--- src/rtl/shift_seq_ctrl.sv ---
// shift_seq_ctrl: iterative shift/rotate sequencer (one bit position per cycle) with valid/ready on both sides.
// Optional feature: define SHIFT_ZERO_FLAG_EN to add the registered 'zero' output (result==0 while in DONE).
module shift_seq_ctrl #(
   parameter int DATA_W = 8,
   parameter int CNT_W  = $clog2(DATA_W)
) (
   input  logic              clk,
   input  logic              rst_n,
   input  logic              req_valid,
   output logic              req_ready,
   input  logic [DATA_W-1:0] a_in,
   input  logic [CNT_W-1:0]  cnt_in,
   input  logic [1:0]        op_in,
   input  logic              abort,
   output logic              busy,
   output logic              res_valid,
   input  logic              res_ready,
   output logic [DATA_W-1:0] result,
   output logic              carry
`ifdef SHIFT_ZERO_FLAG_EN
   ,
   output logic              zero
`endif
);

   typedef enum logic [1:0] {
      IDLE  = 2'd0,
      SHIFT = 2'd1,
      DONE  = 2'd2
   } state_t;

   typedef enum logic [1:0] {
      OP_SHL = 2'd0,
      OP_SHR = 2'd1,
      OP_ROL = 2'd2,
      OP_ROR = 2'd3
   } op_t;

   state_t            state, state_nxt;
   op_t               op_q, op_nxt;
   logic [CNT_W-1:0]  cnt_q, cnt_nxt;
   logic [DATA_W-1:0] result_nxt;
   logic              carry_nxt;
   logic [DATA_W-1:0] step_res;
   logic              step_out;

   assign req_ready = (state == IDLE) && rst_n;
   assign busy      = (state != IDLE);
   assign res_valid = (state == DONE);

   // One-position step. The bit leaving the MSB/LSB is the shift carry and, for rotates,
   // also the bit landing at the opposite end, which is exactly the carry rule on DONE entry.
   always_comb begin
      step_res = result;
      step_out = 1'b0;
      case (op_q)
         OP_SHL: begin
            step_res = {result[DATA_W-2:0], 1'b0};
            step_out = result[DATA_W-1];
         end
         OP_SHR: begin
            step_res = {1'b0, result[DATA_W-1:1]};
            step_out = result[0];
         end
         OP_ROL: begin
            step_res = {result[DATA_W-2:0], result[DATA_W-1]};
            step_out = result[DATA_W-1];
         end
         OP_ROR: begin
            step_res = {result[0], result[DATA_W-1:1]};
            step_out = result[0];
         end
         default: begin
            step_res = result;
            step_out = 1'b0;
         end
      endcase
   end

   always_comb begin
      state_nxt  = state;
      op_nxt     = op_q;
      cnt_nxt    = cnt_q;
      result_nxt = result;
      carry_nxt  = carry;
      case (state)
         IDLE: begin
            if (req_valid) begin
               op_nxt     = op_t'(op_in);
               cnt_nxt    = cnt_in;
               result_nxt = a_in;
               carry_nxt  = 1'b0;
               if (cnt_in == '0) begin
                  state_nxt = DONE;
                  case (op_t'(op_in))
                     OP_ROL:  carry_nxt = a_in[0];
                     OP_ROR:  carry_nxt = a_in[DATA_W-1];
                     default: carry_nxt = 1'b0;
                  endcase
               end else begin
                  state_nxt = SHIFT;
               end
            end
         end
         SHIFT: begin
            if (abort) begin
               state_nxt = IDLE;
            end else begin
               result_nxt = step_res;
               carry_nxt  = step_out;
               cnt_nxt    = cnt_q - CNT_W'(1);
               if (cnt_q == CNT_W'(1)) begin
                  state_nxt = DONE;
               end
            end
         end
         DONE: begin
            if (abort || res_ready) begin
               state_nxt = IDLE;
            end
         end
         default: begin
            state_nxt = IDLE;
         end
      endcase
   end

   always_ff @(posedge clk or negedge rst_n) begin
      if (!rst_n) begin
         state  <= IDLE;
         op_q   <= OP_SHL;
         cnt_q  <= '0;
         result <= '0;
         carry  <= 1'b0;
      end else begin
         state  <= state_nxt;
         op_q   <= op_nxt;
         cnt_q  <= cnt_nxt;
         result <= result_nxt;
         carry  <= carry_nxt;
      end
   end

`ifdef SHIFT_ZERO_FLAG_EN
   // Registered alongside result so the flag is valid in the same cycle as res_valid.
   always_ff @(posedge clk or negedge rst_n) begin
      if (!rst_n) begin
         zero <= 1'b0;
      end else begin
         zero <= (state_nxt == DONE) && (result_nxt == '0);
      end
   end
`endif

endmodule
--- config.mk ---
export PLATFORM = ihp-sg13g2
export DESIGN_NAME = shift_seq_ctrl
export DESIGN_NICKNAME = d
export VERILOG_FILES = /design/src/rtl/shift_seq_ctrl.sv
export SDC_FILE = /design/constraint.sdc
export NUM_CORES = 1
export LEC_CHECK = 0
export BUFFER_PORTS_ARGS = -buffer_cell sg13g2_buf_2
export CAP_MARGIN = 20
export CORE_MARGIN = 20
export CORE_UTILIZATION = 40
export DETAILED_ROUTE_END_ITERATION = 8
export GPL_TIMING_DRIVEN = 0
export REMOVE_ABC_BUFFERS = 1
export SLEW_MARGIN = 20
export SYNTH_ARGS = -nofsm -noshare
export SYNTH_HDL_FRONTEND = slang
export SYNTH_SLANG_ARGS = --single-unit
--- constraint.sdc ---
create_clock -name clk -period 1.21 [get_ports clk]
set_input_delay 0.1815 -clock clk [delete_from_list [all_inputs] [get_ports clk]]
set_output_delay 0.1815 -clock clk [all_outputs]
set_load 0.03 [all_outputs]
==> results.json, run 1 <==
{
  "status": "finished, final reports clean",
  "max-clock-path-buffers": 2,
  "yosysTopAreaCell": "dfrbpq_1",
  "clockRootBuffer": "buf_2",
  "wl_per_cell_um": 23.8,
  "die_area_mm2": 0.0112,
  "cp-start-kind": "flop",
  "grt_pass1_vias": 955,
  "grt_overflow": 0,
  "io_buffer_count": 29,
  "combPwrFrac_pct": 37.9,
  "synthTopCellsByArea": "dfrbpq_1 45%, o21ai_1 9.5%, a21oi_1 8.4%",
  "p_total_w": 0.00217,
  "crit_required_ns": 1.26,
  "numClockSinks": 16,
  "ys_warn_count": 1,
  "fmax_mhz": 933,
  "vdd_drop_max_mv": 8.44,
  "dr_wl_metal4_um": 33,
  "nets": 171,
  "start_util_pct": 43.7,
  "core_mm2": 0.00395,
  "fillers": 252,
  "antenna_cells": 0,
  "timing.final.crit_period_ns": 1.07,
  "synth-seq-cells": 16,
  "drv_fanout": 0,
  "setup_violations": 0,
  "hold_violations": 0,
  "critPathCaptureType": "flop",
  "pin_count": 30,
  "holdCritPathClass": "input port to flop",
  "skew_ns": 0.0110,
  "numCtsBuffers": 5,
  "cts_resized": 0,
  "antenna_found_initial": 0,
  "vias": 880,
  "internal_power_w": 0.00143,
  "grt_start_max_net_pins": 9,
  "p_sw_w": 0.000745,
  "cp.arrival_ns": 1.13,
  "cpLargestDelayFamily": "buffers and inverters",
  "final_util_pct": 51.0,
  "grtUsageTotal_pct": 4.95,
  "cts.htree.levels": 2,
  "synthCells": 113,
  "critPathMaxFanout": 8,
  "p_leak_nw": 127,
  "max_cap_violations": 0,
  "die_w_um": 106,
  "max_slew.worst_pin.slew_ns": 0.232,
  "slew_headroom_pct": 90.8,
  "wl_metal3_um": 1460,
  "worst-setup-path-type": "flop to flop",
  "tap_cells": 0,
  "seq_power_share_pct": 52.9,
  "num_rows": 16,
  "final_common_cell": "buf_2",
  "ys_types": 24,
  "fin_crit_sh_pct": 88.5,
  "p_clk_share_pct": 9.2,
  "critPathSlowestCell": "dfrbpq_1",
  "area_delta_synth_final_pct": 16.6,
  "drc": 0,
  "setup_ws_ns": 0.139,
  "gp_congestion": 0.497,
  "syn_area_mm2": 0.00173,
  "path_buf_inv": 2,
  "avgSynthCellArea_um2": 15.3,
  "pre_cts_slack_ns": 0.128,
  "cts_tree": "done",
  "yosysTopAreaCellShare_pct": 45.4,
  "grt_pass1_wl_um": 5780,
  "die_height_um": 106,
  "wirelength_um": 3590,
  "ctsHoldBuffers": 0,
  "switching_share_pct": 34.2,
  "path_cells": "nand2b_2 > a21o_1 > buf_1 > buf_2 > nand2_1 > o21ai_1",
  "final_cell_mix": "35 x buf_2, 18 x o21ai_1, 17 x nand2_1, 16 x a21oi_1, 16 x dfrbpq_1",
  "slew_violations": 0,
  "whs_ns": 0.151,
  "postRouteAntennaNets": 0,
  "dp_hpwl_um": 2880,
  "ys_seq_area_share_pct": 45.4,
  "clock_latency_ns": 0.19,
  "wl_metal2_um": 2100,
  "rsz0062_at_grt": "no",
  "drt_iter0_drc": 36,
  "slowest_delay_ns": 0.24,
  "post_route_cells_drive_above_1_share_pct": 25.2,
  "postCtsSetupBuffers": 0,
  "powerDensity_mw_per_mm2": 1080,
  "drtPass1Iterations": 4,
  "fin_tns_setup_ns": 0,
  "viasPerCell": 5.83,
  "clk_pin_slew_ns": 0.06
}
logic make-up after synthesis:
| logic type | count (synthesis) | share of synthesized area (%) |
|---|---|---|
| compound gates | 39 | 21.6 |
| mux | 4 | 4.21 |
| simple gates | 43 | 21.6 |
| buf+inv | 11 | 7.26 |
| flops | 16 | 45.4 |
cells in the mapped netlist:
| library cell | count |
|---|---|
| nand3_1 | 4 |
| or2_1 | 1 |
| mux2_1 | 4 |
| or4_1 | 1 |
| inv_1 | 4 |
| nor2_1 | 1 |
| nand2b_1 | 9 |
| a221oi_1 | 1 |
| buf_4 | 2 |
| o21ai_1 | 18 |
| a21oi_1 | 16 |
| nor2b_1 | 3 |
| nand4_1 | 1 |
| a21o_1 | 1 |
| buf_2 | 3 |
| or2_2 | 1 |
| and2_1 | 2 |
| nand2_1 | 17 |
| nand2b_2 | 1 |
| buf_8 | 2 |
| a22oi_1 | 2 |
| nor3_1 | 2 |
| a21oi_2 | 1 |
| dfrbpq_1 | 16 |
power groups by stage:
stage	clock network [W]	logic, W	registers [W]
floorplan	0	0.000406	0.00127
detailed placement	0	0.000824	0.00116
global placement	0	0.000737	0.00118
finish	0.000201	0.000824	0.00115
global route	0.000227	0.000920	0.00117
CTS	0.000205	0.000830	0.00115
stage by stage:
stage               instance area (µm²)  std cells
floorplan                          1620        106
global placement                   1890        135
detailed placement                 1970        146
CTS                                2010        151
global route                       2010        151
finish                             2010        151
worst register-to-register path: cells and delay by family (launching register included):
kind | cells | stage delay (ns)
DFF | 1 | 0.24
and+or+nand+nor | 2 | 0.20
AOI/OAI and AO/OA | 2 | 0.16
buffers and inverters | 2 | 0.32
routing by layer:
metal	vias to the layer above	part of all wire, %	global-route usage (%)
Metal4	0	0.92	0
Metal1	477	-	-
Metal2	396	59	13.2
Metal3	7	41	7.40
Metal5	-	0	0
final timing paths:
kind	startpoint	end	slack, ns	cells after the start
setup / recovery	state[0]$_DFFE_PN0P_	result[3]$_DFFE_PN0P_	0.14	6
hold / removal	abort	state[1]$_DFFE_PN0P_	0.15	2
setup reg to reg	state[0]$_DFFE_PN0P_	result[3]$_DFFE_PN0P_	0.14	6
hold reg to reg	result[2]$_DFFE_PN0P_	result[2]$_DFFE_PN0P_	0.32	2
max in group asynchronous	rst_n	carry$_DFFE_PN0P_	0.49	3
min in group asynchronous	rst_n	op_q[1]$_DFFE_PN0P_	0.19	1
registers in the layout (all words and copies together), names as in the netlist:
signal / cells
op_q: 2
cnt_q: 3
result: 8
state: 2
carry: 1
layout make-up:
| cell class | count | area, µm² | share of cell area [%] |
|---|---|---|---|
| multi-input cells | 86 | 816 | 40.6 |
| clock buffers | 5 | 45.4 | 2.25 |
| repair buffers | 40 | 345 | 17.1 |
| flip-flops and latches | 16 | 784 | 39.0 |
| inverters | 4 | 21.8 | 1.08 |
No activity file was read; power rests on OpenSTA's default activity.
==> inputs of run 2 (changes only) <==
==> constraint.sdc (replaced) <==
create_clock -name clk -period 1.3 [get_ports clk]
set_input_delay 0.195 -clock clk [delete_from_list [all_inputs] [get_ports clk]]
set_output_delay 0.195 -clock clk [all_outputs]
set_load 0.03 [all_outputs]
==> results.json, run 2 (same netlist as run 1, synthesis figures left out) <==
{
  "status": "finished, final reports clean",
  "fin_crit_sh_pct": 86.3,
  "postRouteAntennaNets": 0,
  "internal_power_w": 0.00133,
  "max-clock-path-buffers": 2,
  "hold_violations": 0,
  "cts_tree": "done",
  "dr_wl_metal4_um": 41,
  "grt_start_max_net_pins": 9,
  "clockRootBuffer": "buf_2",
  "critPathMaxFanout": 8,
  "slew_headroom_pct": 90.9,
  "io_buffer_count": 29,
  "numClockSinks": 16,
  "slowest_delay_ns": 0.24,
  "wl_metal3_um": 1470,
  "timing.final.crit_period_ns": 1.12,
  "rsz0062_at_grt": "no",
  "vdd_drop_max_mv": 9.49,
  "wl_metal2_um": 2080,
  "numCtsBuffers": 5,
  "seq_power_share_pct": 52.9,
  "die_height_um": 106,
  "combPwrFrac_pct": 37.8,
  "tap_cells": 0,
  "multiInputGateArea_um2": 816,
  "top_register": "result",
  "p_leak_nw": 127,
  "switching_share_pct": 34.3,
  "area_delta_synth_final_pct": 16.5,
  "cpLargestDelayFamily": "buffers and inverters",
  "holdCritPathClass": "input port to flop",
  "dp_hpwl_um": 2880,
  "final_area_mm2": 0.00201,
  "pin_count": 30,
  "powerDensity_mw_per_mm2": 1010,
  "crit_required_ns": 1.35,
  "clock_latency_ns": 0.19,
  "die_w_um": 106,
  "max_slew.worst_pin.slew_ns": 0.229,
  "drv_fanout": 0,
  "clk_pin_slew_ns": 0.06,
  "core_mm2": 0.00395,
  "path_buf_inv": 2,
  "p_clk_share_pct": 9.3,
  "drc": 0,
  "register_area_um2": 784,
  "viasPerCell": 5.90,
  "drtPass1Iterations": 4,
  "fin_tns_setup_ns": 0,
  "gp_congestion": 0.497,
  "num_rows": 16,
  "start_util_pct": 43.7,
  "antenna_cells": 0,
  "ctsHoldBuffers": 0,
  "vias": 891,
  "placed_cell_area_mm2": 0.00197,
  "grtUsageTotal_pct": 4.95,
  "postCtsSetupBuffers": 0,
  "final_common_cell": "buf_2",
  "post_route_cells_drive_above_1_share_pct": 24.5,
  "grt_overflow": 0,
  "p_sw_w": 0.000693,
  "cp-start-kind": "flop",
  "cts.htree.levels": 2,
  "worst-setup-path-type": "flop to flop",
  "wirelength_um": 3590,
  "worst_path_most_repeated_cell": "buf_1",
  "critPathSlowestCell": "dfrbpq_1",
  "fmax_mhz": 892,
  "drt_iter0_drc": 36,
  "cp.arrival_ns": 1.18,
  "cts_resized": 0,
  "critPathCaptureType": "flop",
  "wl_per_cell_um": 23.8,
  "setup_violations": 0,
  "nets": 171,
  "top_layer": "Metal4",
  "path_cells": "nand2b_2 > a21o_1 > buf_1 > buf_1 > nand2_1 > o21ai_1",
  "fillers": 253,
  "slew_violations": 0,
  "top_regs": "result: 8 flops, cnt_q: 3 flops",
  "grt_pass1_vias": 955,
  "skew_ns": 0.0109,
  "max_cap_violations": 0,
  "die_area_mm2": 0.0112,
  "final_cell_mix": "34 x buf_2, 18 x o21ai_1, 17 x nand2_1, 16 x a21oi_1, 16 x dfrbpq_1",
  "antenna_found_initial": 0,
  "largest_reg_flops": 8,
  "grt_pass1_wl_um": 5780
}
-- run 2: cell types whose count changed in the layout (fill, tap and decap cells not counted) --
| cell | before | now |
|---|---|---|
| buf_1 | 10 | 11 |
| buf_2 | 35 | 34 |
-- run 2: cell type report --
class	count	share of cell area, %
Multi-Input combinational cell	86	40.6
Sequential cell	16	39.0
Timing Repair Buffer	40	17.1
Clock buffer	5	2.26
Inverter	4	1.08
-- run 2: per-layer routing --
layer / vias to the layer above / GRT usage, %
Metal1: 478 / -
Metal2: 401 / 13.2
Metal3: 12 / 7.40
Metal4: 0 / 0
Metal5: - / 0
-- run 2: worst reg2reg max path: stages (launching register included) --
cell	delay, ns
dfrbpq_1	0.24
nand2b_2	0.13
a21o_1	0.12
buf_1	0.16
buf_1	0.20
nand2_1	0.09
o21ai_1	0.05
-- run 2: power by group through the flow --
stage          clock [W]  combinational [W]  sequential, W
5_1_grt         0.000211           0.000855        0.00109
3_3_place_gp           0           0.000686        0.00110
4_1_cts         0.000191           0.000773        0.00107
3_5_place_dp           0           0.000767        0.00108
6_report        0.000188           0.000764        0.00107
2_1_floorplan          0           0.000378        0.00118
-- run 2: final timing paths --
| path | startpoint | endpoint | slack [ns] | cells past startpoint |
|---|---|---|---|---|
| max reg2reg | state[0]$_DFFE_PN0P_ | result[3]$_DFFE_PN0P_ | 0.18 | 6 |
| max | state[0]$_DFFE_PN0P_ | result[3]$_DFFE_PN0P_ | 0.18 | 6 |
| min | abort | state[1]$_DFFE_PN0P_ | 0.16 | 2 |
| max in group asynchronous | rst_n | carry$_DFFE_PN0P_ | 0.57 | 3 |
| min reg2reg | cnt_q[2]$_DFFE_PN0P_ | cnt_q[2]$_DFFE_PN0P_ | 0.32 | 2 |
| min in group asynchronous | rst_n | op_q[1]$_DFFE_PN0P_ | 0.20 | 1 |
-- run 2: through the flow --
stage                     std cells  util (%)  hold slack [ns]  total power (W)  setup slack (ns)
after global routing            151      50.9            0.157          0.00216            0.0648
after global placement          135      47.7            0.298          0.00179             0.164
after floorplan                 106         -            0.274          0.00156             0.348
final                           151      50.9            0.164          0.00202             0.179
after CTS                       151      50.9            0.167          0.00204             0.187
after detailed placement        146      49.8            0.296          0.00185             0.204
